[src/rtl/conv_pkg.sv]
// Shared definitions for the convolution MAC sequencer: FSM state encoding,
// ROM address widths, ROM read latency and the address bundle handed from
// the address generator to the sequencer top.
package conv_pkg;

    localparam int unsigned WEIGHT_AW   = 7;
    localparam int unsigned DATA_AW     = 15;
    localparam int unsigned BIAS_AW     = 7;
    localparam int unsigned ROM_LATENCY = 1;

    // Counter widths sized for the largest legal KERNEL_LEN / NUM_POS / NUM_CH.
    localparam int unsigned TAP_W   = 7;
    localparam int unsigned POS_W   = 10;
    localparam int unsigned CH_W    = 4;

    // Drain covers the ROM read latency plus the MAC output register.
    localparam int unsigned DRAIN_LEN = ROM_LATENCY + 1;
    localparam int unsigned DRAIN_W   = 2;

    typedef enum logic [2:0] {
        ST_IDLE  = 3'd0,
        ST_BIAS  = 3'd1,
        ST_MAC   = 3'd2,
        ST_DRAIN = 3'd3,
        ST_OUT   = 3'd4,
        ST_DONE  = 3'd5
    } conv_state_e;

    typedef struct packed {
        logic [WEIGHT_AW-1:0] weight;
        logic [DATA_AW-1:0]   data;
        logic [BIAS_AW-1:0]   bias;
    } conv_addr_t;

endpackage

[src/rtl/conv_addr_gen.sv]
// Tap / position / channel counters and ROM address accumulators.
// Addresses are built by running adds only:
//   weight = ch*KERNEL_LEN + tap, data = pos*DATA_STEP + tap, bias = ch.
// Optional feature macro: CONV_SEQ_BIAS_EN (bias address driven from ch;
// otherwise the bias address is held at 0).
// Ports:
//   clk, rst        clock, synchronous active-high reset
//   tap_step        advance one tap (sequencer is in MAC)
//   res_adv         result transferred: advance pos/ch and reload addresses
//   addr            registered weight/data/bias ROM addresses
//   tap_first_c     tap counter at 0
//   tap_last_c      tap counter at KERNEL_LEN-1
//   first_c         current result is ch=0,pos=0
//   last_c          current result is ch=NUM_CH-1,pos=NUM_POS-1
module conv_addr_gen
    import conv_pkg::*;
#(
    parameter int unsigned KERNEL_LEN = 9,
    parameter int unsigned NUM_CH     = 4,
    parameter int unsigned NUM_POS    = 16,
    parameter int unsigned DATA_STEP  = 1
) (
    input  logic       clk,
    input  logic       rst,
    input  logic       tap_step,
    input  logic       res_adv,
    output conv_addr_t addr,
    output logic       tap_first_c,
    output logic       tap_last_c,
    output logic       first_c,
    output logic       last_c
);

    localparam logic [WEIGHT_AW-1:0] W_INC = WEIGHT_AW'(KERNEL_LEN);
    localparam logic [DATA_AW-1:0]   D_INC = DATA_AW'(DATA_STEP);

    logic [TAP_W-1:0]     tap_q;
    logic [POS_W-1:0]     pos_q;
    logic [CH_W-1:0]      ch_q;
    logic [WEIGHT_AW-1:0] w_base_q;
    logic [DATA_AW-1:0]   d_base_q;
    logic [WEIGHT_AW-1:0] w_addr_q;
    logic [DATA_AW-1:0]   d_addr_q;
    logic                 pos_last;
    logic                 ch_last;

    assign pos_last    = (pos_q == POS_W'(NUM_POS - 1));
    assign ch_last     = (ch_q == CH_W'(NUM_CH - 1));
    assign tap_first_c = (tap_q == '0);
    assign tap_last_c  = (tap_q == TAP_W'(KERNEL_LEN - 1));
    assign first_c     = (pos_q == '0) && (ch_q == '0);
    assign last_c      = pos_last && ch_last;

    // Counters and accumulators; w_base/d_base hold ch*K and pos*STEP.
    always_ff @(posedge clk) begin
        if (rst) begin
            tap_q    <= '0;
            pos_q    <= '0;
            ch_q     <= '0;
            w_base_q <= '0;
            d_base_q <= '0;
            w_addr_q <= '0;
            d_addr_q <= '0;
        end else if (res_adv) begin
            tap_q <= '0;
            if (pos_last) begin
                pos_q    <= '0;
                d_base_q <= '0;
                d_addr_q <= '0;
                if (ch_last) begin
                    ch_q     <= '0;
                    w_base_q <= '0;
                    w_addr_q <= '0;
                end else begin
                    ch_q     <= ch_q + CH_W'(1);
                    w_base_q <= w_base_q + W_INC;
                    w_addr_q <= w_base_q + W_INC;
                end
            end else begin
                pos_q    <= pos_q + POS_W'(1);
                d_base_q <= d_base_q + D_INC;
                d_addr_q <= d_base_q + D_INC;
                // Same channel: rewind the weight address to its first tap.
                w_addr_q <= w_base_q;
            end
        end else if (tap_step) begin
            if (tap_last_c) begin
                // Addresses hold at the final tap until the result transfers.
                tap_q <= '0;
            end else begin
                tap_q    <= tap_q + TAP_W'(1);
                w_addr_q <= w_addr_q + WEIGHT_AW'(1);
                d_addr_q <= d_addr_q + DATA_AW'(1);
            end
        end
    end

    assign addr.weight = w_addr_q;
    assign addr.data   = d_addr_q;
`ifdef CONV_SEQ_BIAS_EN
    assign addr.bias   = BIAS_AW'(ch_q);
`else
    assign addr.bias   = '0;
`endif

endmodule

[src/rtl/conv_mac_sequencer.sv]
// Convolution MAC sequencer: walks every (channel, position) result of a
// frame, issuing bias/weight/data ROM reads and MAC strobes, then hands each
// result downstream with a valid/ready transfer.
// Optional feature macro: CONV_SEQ_BIAS_EN. Defined: each result starts with
// a 1-cycle BIAS read and mac_clear means load-bias. Undefined: BIAS is
// skipped, bias_en/bias_addr stay 0 and mac_clear means load-zero.
// Ports:
//   clk, rst                    clock, synchronous active-high reset
//   start                       1-cycle pulse, starts a frame from IDLE
//   out_ready                   downstream accepts the current result
//   weight_en/weight_addr       weight ROM read
//   datain_en/data_addr         input-data ROM read
//   bias_en/bias_addr           bias ROM read
//   mac_en/mac_clear/mac_last   MAC accumulate, first-tap load, final tap
//   out_valid/out_start/out_end result valid, first / last result of frame
//   busy/done                   frame in progress, 1-cycle frame complete
module conv_mac_sequencer
    import conv_pkg::*;
#(
    parameter int unsigned KERNEL_LEN = 9,
    parameter int unsigned NUM_CH     = 4,
    parameter int unsigned NUM_POS    = 16,
    parameter int unsigned DATA_STEP  = 1
) (
    input  logic                 clk,
    input  logic                 rst,
    input  logic                 start,
    input  logic                 out_ready,
    output logic                 weight_en,
    output logic [WEIGHT_AW-1:0] weight_addr,
    output logic                 datain_en,
    output logic [DATA_AW-1:0]   data_addr,
    output logic                 bias_en,
    output logic [BIAS_AW-1:0]   bias_addr,
    output logic                 mac_en,
    output logic                 mac_clear,
    output logic                 mac_last,
    output logic                 out_valid,
    output logic                 out_start,
    output logic                 out_end,
    output logic                 busy,
    output logic                 done
);

`ifdef CONV_SEQ_BIAS_EN
    localparam conv_state_e RES_FIRST = ST_BIAS;
`else
    localparam conv_state_e RES_FIRST = ST_MAC;
`endif

    conv_state_e        state_q;
    conv_state_e        state_nxt;
    logic [DRAIN_W-1:0] drain_q;
    conv_addr_t         addr;
    logic               tap_step;
    logic               res_adv;
    logic               tap_first_c;
    logic               tap_last_c;
    logic               first_c;
    logic               last_c;

    assign tap_step = (state_q == ST_MAC);
    assign res_adv  = (state_q == ST_OUT) && out_ready;

    conv_addr_gen #(
        .KERNEL_LEN (KERNEL_LEN),
        .NUM_CH     (NUM_CH),
        .NUM_POS    (NUM_POS),
        .DATA_STEP  (DATA_STEP)
    ) u_addr_gen (
        .clk         (clk),
        .rst         (rst),
        .tap_step    (tap_step),
        .res_adv     (res_adv),
        .addr        (addr),
        .tap_first_c (tap_first_c),
        .tap_last_c  (tap_last_c),
        .first_c     (first_c),
        .last_c      (last_c)
    );

    assign weight_addr = addr.weight;
    assign data_addr   = addr.data;
    assign bias_addr   = addr.bias;

    // Next-state decode; start only matters in IDLE.
    always_comb begin
        state_nxt = state_q;
        case (state_q)
            ST_IDLE:  if (start) state_nxt = RES_FIRST;
            ST_BIAS:  state_nxt = ST_MAC;
            ST_MAC:   if (tap_last_c) state_nxt = ST_DRAIN;
            ST_DRAIN: if (drain_q == DRAIN_W'(DRAIN_LEN - 1)) state_nxt = ST_OUT;
            ST_OUT:   if (out_ready) state_nxt = last_c ? ST_DONE : RES_FIRST;
            ST_DONE:  state_nxt = ST_IDLE;
            default:  state_nxt = ST_IDLE;
        endcase
    end

    // State register; state-aligned outputs are decoded from the next state
    // so they are registered yet coincide with the state they describe.
    // MAC strobes come from the current state: one ROM-latency cycle late.
    always_ff @(posedge clk) begin
        if (rst) begin
            state_q   <= ST_IDLE;
            drain_q   <= '0;
            weight_en <= 1'b0;
            datain_en <= 1'b0;
            mac_en    <= 1'b0;
            mac_clear <= 1'b0;
            mac_last  <= 1'b0;
            out_valid <= 1'b0;
            out_start <= 1'b0;
            out_end   <= 1'b0;
            busy      <= 1'b0;
            done      <= 1'b0;
        end else begin
            state_q   <= state_nxt;
            drain_q   <= (state_q == ST_DRAIN) ? drain_q + DRAIN_W'(1) : '0;
            weight_en <= (state_nxt == ST_MAC);
            datain_en <= (state_nxt == ST_MAC);
            mac_en    <= (state_q == ST_MAC);
            mac_clear <= (state_q == ST_MAC) && tap_first_c;
            mac_last  <= (state_q == ST_MAC) && tap_last_c;
            out_valid <= (state_nxt == ST_OUT);
            out_start <= (state_nxt == ST_OUT) && first_c;
            out_end   <= (state_nxt == ST_OUT) && last_c;
            busy      <= (state_nxt != ST_IDLE);
            done      <= (state_nxt == ST_DONE);
        end
    end

`ifdef CONV_SEQ_BIAS_EN
    always_ff @(posedge clk) begin
        if (rst) begin
            bias_en <= 1'b0;
        end else begin
            bias_en <= (state_nxt == ST_BIAS);
        end
    end
`else
    assign bias_en = 1'b0;
`endif

endmodule

[config.mk]
export PLATFORM = asap7
export DESIGN_NAME = conv_mac_sequencer
export DESIGN_NICKNAME = d
export VERILOG_FILES = /design/src/rtl/conv_pkg.sv /design/src/rtl/conv_addr_gen.sv /design/src/rtl/conv_mac_sequencer.sv
export SDC_FILE = /design/constraint.sdc
export NUM_CORES = 1
export LEC_CHECK = 0
export ABC_AREA = 0
export BUFFER_PORTS_ARGS = -buffer_cell BUFx2_ASAP7_75t_R
export CORE_ASPECT_RATIO = 0.7
export CORE_MARGIN = 2.5
export CORE_UTILIZATION = 61
export CORNER = TC
export CTS_BUF_LIST = BUFx4_ASAP7_75t_R
export CTS_CLUSTER_DIAMETER = 8
export DETAILED_ROUTE_END_ITERATION = 6
export PLACE_DENSITY_LB_ADDON = 0.15
export SYNTH_ARGS = -nofsm -noshare
export SYNTH_HDL_FRONTEND = slang
export SYNTH_SLANG_ARGS = --single-unit
[constraint.sdc]
# times in ps, capacitances in fF
create_clock -name clk -period 410 [get_ports clk]
set_clock_uncertainty 15 [all_clocks]
set_input_delay 82 -clock clk [delete_from_list [all_inputs] [get_ports clk]]
set_output_delay 82 -clock clk [all_outputs]
set_load 5 [all_outputs]
==> results of run 1 <==
==> through the flow <==
step           instances  instance area (um2)  worst slack, ps  hold WS (ps)
6_report             586                 67.5             52.1          22.2
5_1_grt              586                 67.5             42.6          19.3
4_1_cts              586                 67.5             55.3          21.3
3_5_place_dp         570                 65.9             58.9          47.2
3_3_place_gp         570                 65.9             62.9          46.7
2_1_floorplan        506                 63.8             84.5          43.3
==> power breakdown <==
group | internal (mW) | leakage, nW | switching, mW | total [mW]
Combinational | 0.00838 | 44.3 | 0.0189 | 0.0273
Clock | 0.0657 | 1.84 | 0.0748 | 0.140
Sequential | 0.229 | 17.3 | 0.00246 | 0.232
==> sequential cells by signal, summed over array words and instances (netlist names) <==
| name | count |
|---|---|
| busy | 1 |
| u_addr_gen.d_base_q | 15 |
| mac_en | 1 |
| out_end | 1 |
| datain_en | 1 |
| u_addr_gen.pos_q | 10 |
| u_addr_gen.tap_q | 7 |
| u_addr_gen.ch_q | 4 |
| mac_last | 1 |
| state_q | 3 |
| drain_q | 2 |
| u_addr_gen.w_addr_q | 7 |
| out_valid | 1 |
| done | 1 |
| u_addr_gen.w_base_q | 7 |
| u_addr_gen.d_addr_q | 15 |
| out_start | 1 |
| mac_clear | 1 |
==> cell usage in the layout (no fill, tap or decap), types with 10 or more instances in the layout <==
| cell type | instances |
|---|---|
| DFFHQNx1 | 79 |
| AND4x1 | 12 |
| BUFx2 | 35 |
| NAND2x1 | 21 |
| OR2x2 | 20 |
| XNOR2x2 | 10 |
| OR5x1 | 11 |
| AND3x1 | 24 |
| AO21x1 | 21 |
| OA211x2 | 12 |
| OR3x1 | 31 |
| OAI21x1 | 20 |
| OR4x1 | 23 |
| NOR2x1 | 20 |
| AND2x2 | 18 |
| INVx1 | 55 |
| BUFx4 | 15 |
| OA21x2 | 31 |
==> cell type report <==
cell class                 count  area, um2
clock buffer                  15       1.53
clock inverter                 1     0.0583
fill                         524       30.9
inverter                      55       2.41
multi-input combinational    328       35.3
sequential                    79       23.0
tap                           60       1.75
tie                            8      0.350
timing repair buffer          40       3.11
==> routing by layer <==
metal | vias to the layer above | part of all wire (%) | global-route usage [%]
M7 | - | 0 | 0
M6 | 0 | 0 | 0
M5 | 0 | 2.6 | 1.68
M4 | 46 | 12 | 2.44
M3 | 319 | 44 | 12.2
M2 | 2485 | 41 | 16.8
M1 | 1805 | - | -
==> cells by family (layout without fill, tap and decap cells) <==
logic type	Yosys count	in the layout	synth area share [%]
compound gates	126	126	24.0
flops	79	79	36.3
xor+xnor	15	15	3.79
buf+inv	91	111	8.06
simple gates	187	187	27.8
other cells	1	8	0.0689
==> path summary, 6_finish.rpt <==
| kind | startpoint | endpoint | slack [ps] | depth (start not counted) |
|---|---|---|---|---|
| hold / removal | out_ready | done | 22 | 2 |
| hold reg to reg | drain_q[0] | drain_q[0] | 48 | 1 |
| setup reg to reg | u_addr_gen.pos_q[2] | u_addr_gen.d_addr_q[9] | 52 | 5 |
| setup / recovery | u_addr_gen.pos_q[2] | u_addr_gen.d_addr_q[9] | 52 | 5 |
==> key figures, run 1 <==
Worst hold path
  • Worst min path class: primary input to flop

Synthesis
  • Mapped cell area: approximately 63 um2
  • Seq/Total Area, Yosys: 36.3%
  • Ys async rst share: 0%
  • Synth Warn #: 1
  • Top cells by count, synth: DFFHQNx1, INVx1, BUFx2
  • Count leader, synth: DFFHQNx1
  • Ys flop type: DFFHQNx1
  • Synth area leaders: DFFHQNx1, OA21x2, OR3x1
  • Area share of the largest cell type after synthesis: around 36%
  • Top cell type by total area after synthesis: DFFHQNx1
  • Yosys reg bits: 79
  • Synth Area per Inst: 0.127 um2
  • Mapped Cells: roughly 500
  • Yosys cell types: 34

Floorplanning
  • Rows: 30
  • Die ar.: 233 um2
  • Chip height: 13.5 um
  • Chip width: 17.2 um
  • Initial core utilization: about 64%
  • Io pins: 44
  • Core area: about 100 um2

Pwr
  • Post-layout power: 0.399 mW
  • Cell leakage power: around 63 nW
  • Max IR drop VDD: 1.69 mV
  • PD cells: 5920 nW/um2

STA
  • Final worst-path cycle share: between 80% and 90%
  • Fmax: 2790 MHz
  • Slew at the pin with the worst max-slew slack: 118 ps
  • RSZ-0062 raised after global routing: false
  • Final setup fails: 0
  • Hold Vio Cnt, Final: 0
  • Setup TNS: 0 ps
  • Slew Limit Headroom: around 63%
  • Final Max Slew Viols: 0
  • Final Critical Period: approximately 360 ps

Clock tree
  • Max clock buf depth: 2
  • CTS H-tree lvls: 3
  • Worst-Skew Late Latency: 65 ps
  • Clock-pin transition on the worst setup and hold timing paths: 23 ps
  • TritonCTS clock tree: done
  • # hold bufs at CTS: 0
  • Number of CTS-inserted buffers: 9
  • Post-CTS sizing: 0
  • Postcts setup bufs: 0
  • CTS Sinks: 79
  • Root buf cell: BUFx4

Critical path
  • Worst path most repeated cell: OR4x1
  • Crit path max-delay family: simple AND/OR/NAND/NOR gates
  • Worst path max stage delay: 78 ps
  • Slowest-stage cell, CP: OR4x1
  • Crit path kind: flop to flop
  • CP Capture Type: flop
  • Crit path max fanout: 13
  • Startpoint Class: flop
  • CP arrival: 403 ps
  • CP Buf/Inv Count: 0
  • CP Data Required Time: 455 ps
  • CP Cell Sequence: OR4x1 > OR4x1 > AND2x2 > AO32x1 > OA211x2

Route
  • DRT iter0 DRCs: 175
  • WL M4: about 160 um
  • Wirelength per Cell: 2.25 um
  • M2 WL: 541 um
  • Routed wire length: 1320 um
  • ANT nets after route: 0
  • Via density: 7.94
  • Via count: 4655
  • M3 wire length: 580 um
  • DRC: 0
  • Pre-antenna DRT Iters: 4

Job
  • Max-cap violations: 0

GRT
  • Pin count of the biggest net entering global routing: 39
  • Vias in the first global route: 4073
  • Global Route Usage Sum: 6.83%
  • First-pass GRT wire length: 2080 um
  • Total gr overflow: 0

Placed design
  • RePlAce Congestion: 0.568
  • Post-DP HPWL: roughly 970 um
  • IO buf count: 35

Layout
  • Post-layout util: 68.6%
  • Antenna Cells: 0
  • Share of layout cells above drive strength 1: approximately 30%
  • Nets: 525
  • Area growth syn-to-layout: 6.36%

Status
  • Status: completed
Note: power is estimated with default switching activity, not from simulation.
==> inputs of run 2 (changes only) <==
--- a/config.mk
+++ b/config.mk
@@ -7,7 +7,7 @@
 export LEC_CHECK = 0
 export ABC_AREA = 0
 export BUFFER_PORTS_ARGS = -buffer_cell BUFx2_ASAP7_75t_R
-export CORE_ASPECT_RATIO = 0.7
+export CORE_ASPECT_RATIO = 1.1
 export CORE_MARGIN = 2.5
 export CORE_UTILIZATION = 61
 export CORNER = TC
==> key figures, run 2 (synthesized netlist as in run 1, its figures left out) <==
Route
  • DRT iter0 DRCs: 137
  • Pre-antenna DRT Iters: 4
  • Wirelength per Cell: about 2.1 um
  • Routed wire length: 1250 um
  • Via density: between 7 and 8
  • ANT nets after route: 0
  • Via count: 4660
  • DRC: 0

Floorplanning
  • Initial core utilization: between 60% and 70%
  • Io pins: 44
  • Chip width: 14.7 um
  • Core area: 99.2 um2
  • Chip height: 15.7 um
  • Die ar.: 231 um2
  • Rows: 38

Pwr
  • Sw power: 0.103 mW
  • Max IR drop VDD: 2.83 mV
  • Sequential Power Share: 59.3%
  • Post-layout power: 0.391 mW
  • Sw Ratio: 26.5%
  • Cell leakage power: 63.5 nW
  • Internal power: 0.287 mW
  • PD cells: 5750 nW/um2
  • Clock power share: 33.8%
  • Comb pwr share: 7.0%

STA
  • RSZ-0062 raised after global routing: false
  • Final setup fails: 0
  • Final worst-path cycle share: between 80 and 90%
  • Fmax: 2750 MHz
  • Setup TNS: 0 ps
  • Slew at the pin with the worst max-slew slack: 144 ps
  • Final Critical Period: 364 ps
  • Slew Limit Headroom: 54.9%
  • Final Max Slew Viols: 0
  • Hold Vio Cnt, Final: 0

GRT
  • GR M3 Demand/Resource: 12.2%
  • M4 Use GR: 2.00%
  • Total gr overflow: 0
  • Grt peak-use layer: M2
  • Pin count of the biggest net entering global routing: 39
  • Global Route Usage Sum: between 6 and 7%
  • Vias in the first global route: 4036
  • M2 usage: ~15%
  • First-pass GRT wire length: 1970 um

Critical path
  • CP Data Required Time: 455 ps
  • CP Capture Type: flop
  • Startpoint Class: flop
  • CP arrival: 409 ps
  • Worst r2r dst: u_addr_gen.d_addr_q[9]
  • Crit path kind: flop to flop
  • Cells on worst reg2reg path: 5
  • Reg-to-reg startpoint: u_addr_gen.pos_q[0]
  • Crit path max fanout: 13
  • Worst R2R Setup Slack: 46 ps

Clock tree
  • Number of CTS-inserted buffers: 9
  • CTS Sinks: 79
  • CTS H-tree lvls: 3
  • TritonCTS clock tree: done
  • Worst-Skew Late Latency: around 65 ps
  • Max clock buf depth: 2
  • Post-CTS sizing: 0
  • # hold bufs at CTS: 0
  • Postcts setup bufs: 0
  • Clock-pin transition on the worst setup and hold timing paths: 26 ps
  • Root buf cell: BUFx4

Worst hold path
  • Worst-case hold path end point: done
  • Worst min path class: primary input to flop
  • Min-Delay Path Depth: 2
  • HP Start: out_ready

Job
  • Max-cap violations: 0

Layout
  • Share of layout cells above drive strength 1: 30.2%
  • Area growth syn-to-layout: 7.05%
  • Most frequent cells in the layout: DFFHQNx1, INVx1, BUFx2
  • # fillers: about 530
  • Antenna Cells: 0
  • Commonest non-fill, non-tap cell in the layout: DFFHQNx1
  • Post-route cell area: approximately 68 um2
  • Largest registers: u_addr_gen.d_addr_q: 15 flops, u_addr_gen.d_base_q: 15 flops, u_addr_gen.pos_q: 10 flops
  • Nets: 526

Placed design
  • IO buf count: 35
  • RePlAce Congestion: between 0.5 and 0.6
  • Post-DP HPWL: between 900 and 1000 um
  • Cell Area, Placed: about 66 um2

Status
  • Status: completed
[run 2: metrics by stage]
stage	hold WS [ps]	utilization, %	std cells	worst slack [ps]
2_1_floorplan	43.3	-	506	84.5
3_3_place_gp	45.7	67.0	587	64.4
3_5_place_dp	47.2	67.0	587	58.2
4_1_cts	20.2	68.5	603	51.7
5_1_grt	17.8	68.5	603	38.0
6_report	21.6	68.5	603	46.3
[run 2: area by class of cell]
| class | instances | area [um2] | share of cell area (%) |
|---|---|---|---|
| Clock buffer | 10 | 1.02 | 1.50 |
| Clock inverter | 6 | 0.452 | 0.665 |
| Inverter | 55 | 2.41 | 3.54 |
| Multi-Input combinational cell | 328 | 35.3 | 51.9 |
| Sequential cell | 79 | 23.0 | 33.9 |
| Tap cell | 76 | 2.22 | 3.26 |
| Tie cell | 8 | 0.350 | 0.515 |
| Timing Repair Buffer | 41 | 3.19 | 4.70 |
[run 2: how the worst max path moves through the flow]
stage | startpoint | endpoint | slack (ps) | cells past startpoint
floorplan | u_addr_gen.pos_q[2] | u_addr_gen.ch_q[2] | 84 | 6
global placement | out_ready | u_addr_gen.d_addr_q[13] | 64 | 5
detailed placement | u_addr_gen.pos_q[2] | u_addr_gen.d_addr_q[9] | 58 | 5
CTS | u_addr_gen.pos_q[2] | u_addr_gen.d_addr_q[9] | 52 | 5
global route | u_addr_gen.pos_q[2] | u_addr_gen.d_addr_q[9] | 38 | 5
finish | u_addr_gen.pos_q[0] | u_addr_gen.d_addr_q[9] | 46 | 5
[run 2: power groups by stage]
stage	clock [mW]	sequential (mW)	combinational, mW
finish	0.132	0.231	0.0272
global route	0.139	0.232	0.0286
CTS	0.133	0.231	0.0273
detailed placement	0	0.241	0.0272
global placement	0	0.241	0.0271
floorplan	0	0.241	0.0242
[run 2: per-layer routing]
| layer | part of all wire, % | routed length [um] |
|---|---|---|
| M6 | 0 | 0 |
| M3 | 48 | 599 |
| M5 | 2.7 | 34 |
| M7 | 0 | 0 |
| M2 | 38 | 478 |
| M4 | 11 | 137 |
[run 2: worst max-delay path, stage by stage, from the launching register on]
cell and delay (ps):
DFFHQNx1 74, OR4x1 57, OR4x1 78, AND2x2 56, AO32x1 39, OA211x2 35
==> inputs of run 3 (changes only) <==
--- a/config.mk
+++ b/config.mk
@@ -7,7 +7,7 @@
 export LEC_CHECK = 0
 export ABC_AREA = 0
 export BUFFER_PORTS_ARGS = -buffer_cell BUFx2_ASAP7_75t_R
-export CORE_ASPECT_RATIO = 1.1
+export CORE_ASPECT_RATIO = 2
 export CORE_MARGIN = 2.5
 export CORE_UTILIZATION = 61
 export CORNER = TC
==> key figures, run 3 (synthesized netlist as in run 1, its figures left out) <==
Critical path
  • Worst R2R Setup Slack: just under 60 ps
  • Crit path kind: flop to flop
  • Crit path max fanout: 26
  • CP Capture Type: flop
  • CP Cell Sequence: NAND2x1 > OR3x1 > BUFx6f > OAI21x1 > OA21x2 > OA211x2
  • Startpoint Class: flop
  • CP Buf/Inv Count: 1
  • Worst path max stage delay: ~77 ps
  • CP arrival: 396 ps
  • CP Capture Point: u_addr_gen.d_addr_q[14]
  • Slowest-stage cell, CP: DFFHQNx1
  • Cells on worst reg2reg path: 6
  • CP Data Required Time: between 400 and 500 ps
  • Crit. Startpoint: state_q[1]
  • Worst r2r dst: u_addr_gen.d_addr_q[14]
  • Crit path max-delay family: compound AO/OA/AOI/OAI gates
  • Reg-to-reg startpoint: state_q[1]
  • CP Depth: 6

Route
  • DRC: 0
  • Via density: 7.21
  • Via count: roughly 4600
  • Pre-antenna DRT Iters: 4
  • M3 wire length: 773 um
  • WL M4: 104 um
  • ANT nets after route: 0
  • DRT iter0 DRCs: 139
  • M2 WL: 418 um
  • Max layer used: M5
  • Routed wire length: about 1300 um
  • Wirelength per Cell: 2.13 um

Clock tree
  • # hold bufs at CTS: 0
  • Worst-Skew Late Latency: around 65 ps
  • Max clock buf depth: 2
  • Post-CTS sizing: 0
  • Number of CTS-inserted buffers: 9
  • Clock-pin transition on the worst setup and hold timing paths: 27 ps
  • CTS H-tree lvls: 3
  • CTS Sinks: 79
  • Postcts setup bufs: 0
  • TritonCTS clock tree: done
  • Root buf cell: BUFx4

Worst hold path
  • Worst min path class: primary input to flop

STA
  • Final Max Slew Viols: 0
  • Final worst-path cycle share: 85.8%
  • Fmax: 2840 MHz
  • Final Critical Period: 352 ps
  • RSZ-0062 raised after global routing: false
  • Final setup fails: 0
  • Setup TNS: 0 ps
  • Hold Vio Cnt, Final: 0
  • Slew at the pin with the worst max-slew slack: roughly 120 ps
  • Slew Limit Headroom: 61.9%

Pwr
  • PD cells: 5670 nW/um2
  • Cell leakage power: between 60 and 70 nW
  • Max IR drop VDD: 1.98 mV

Floorplanning
  • Rows: between 50 and 60
  • Core area: 100 um2
  • Chip width: 12.2 um
  • Io pins: 44
  • Die ar.: around 240 um2
  • Chip height: 19.4 um
  • Initial core utilization: a little under two thirds

Status
  • Status: completed

Layout
  • Share of layout cells above drive strength 1: 30.4%
  • Antenna Cells: 0
  • Nets: 528
  • Post-layout util: 68.8%
  • Area growth syn-to-layout: 8.50%
  • Most frequent cells in the layout: DFFHQNx1, INVx1, BUFx2
  • Largest registers: u_addr_gen.d_addr_q: 15 flops, u_addr_gen.d_base_q: 15 flops, u_addr_gen.pos_q: 10 flops
  • Commonest non-fill, non-tap cell in the layout: DFFHQNx1

GRT
  • Global Route Usage Sum: 6.78%
  • First-pass GRT wire length: 2120 um
  • Pin count of the biggest net entering global routing: 29
  • Total gr overflow: 0
  • Vias in the first global route: 4320

Placed design
  • Post-DP HPWL: around 1000 um
  • IO buf count: 35
  • RePlAce Congestion: 0.575

Job
  • Max-cap violations: 0
run 3: cell count changes in the layout (fill, tap and decap cells not counted):
cell / before / now
BUFx3: 4 / 7
BUFx6f: 2 / 1
INVx4: 0 / 1
INVx5: 2 / 1
run 3: cell type report:
class,count,area [um2]
multi-input combinational,328,35.3
fill,567,31.2
sequential,79,23.0
timing repair buffer,43,3.31
tap,104,3.03
inverter,55,2.41
clock buffer,10,1.02
clock inverter,6,0.437
tie,8,0.350
run 3: worst reg2reg max path: stages, from the launching register on:
cell and delay, ps:
DFFHQNx1 77, NAND2x1 37, OR3x1 49, BUFx6f 38
OAI21x1 56, OA21x2 39, OA211x2 37
run 3: worst min path at each step:
| stage | start | endpoint | slack [ps] | depth (start not counted) |
|---|---|---|---|---|
| floorplan | u_addr_gen.d_addr_q[8] | u_addr_gen.d_addr_q[8] | 43 | 1 |
| global placement | drain_q[0] | drain_q[0] | 47 | 1 |
| detailed placement | drain_q[0] | drain_q[0] | 47 | 1 |
| CTS | out_ready | done | 19 | 2 |
| global route | out_ready | done | 16 | 2 |
| finish | out_ready | done | 20 | 2 |
run 3: through the flow:
step	cell area, um2	power [mW]	hold WS [ps]	std cells	setup WS (ps)
floorplan	63.8	0.265	43.3	506	84.5
global placement	67.4	0.268	46.9	617	70.6
detailed placement	67.4	0.269	47.2	617	70.5
CTS	68.9	0.391	19.4	633	63.2
global route	68.9	0.399	16.4	633	53.5
finish	68.9	0.390	19.9	633	58.3
run 3: metal layers:
metal	track usage, %	vias up
M1	-	1811
M2	12.1	2479
M3	16.3	224
M4	1.80	48
M5	2.17	0
M6	0	0
M7	0	-
run 3: report_power, final:
part	switching (mW)	leakage (nW)	total, mW	internal (mW)
combinational	0.0188	44.7	0.0273	0.00840
sequential	0.00243	17.3	0.232	0.229
clock	0.0821	1.65	0.131	0.0494
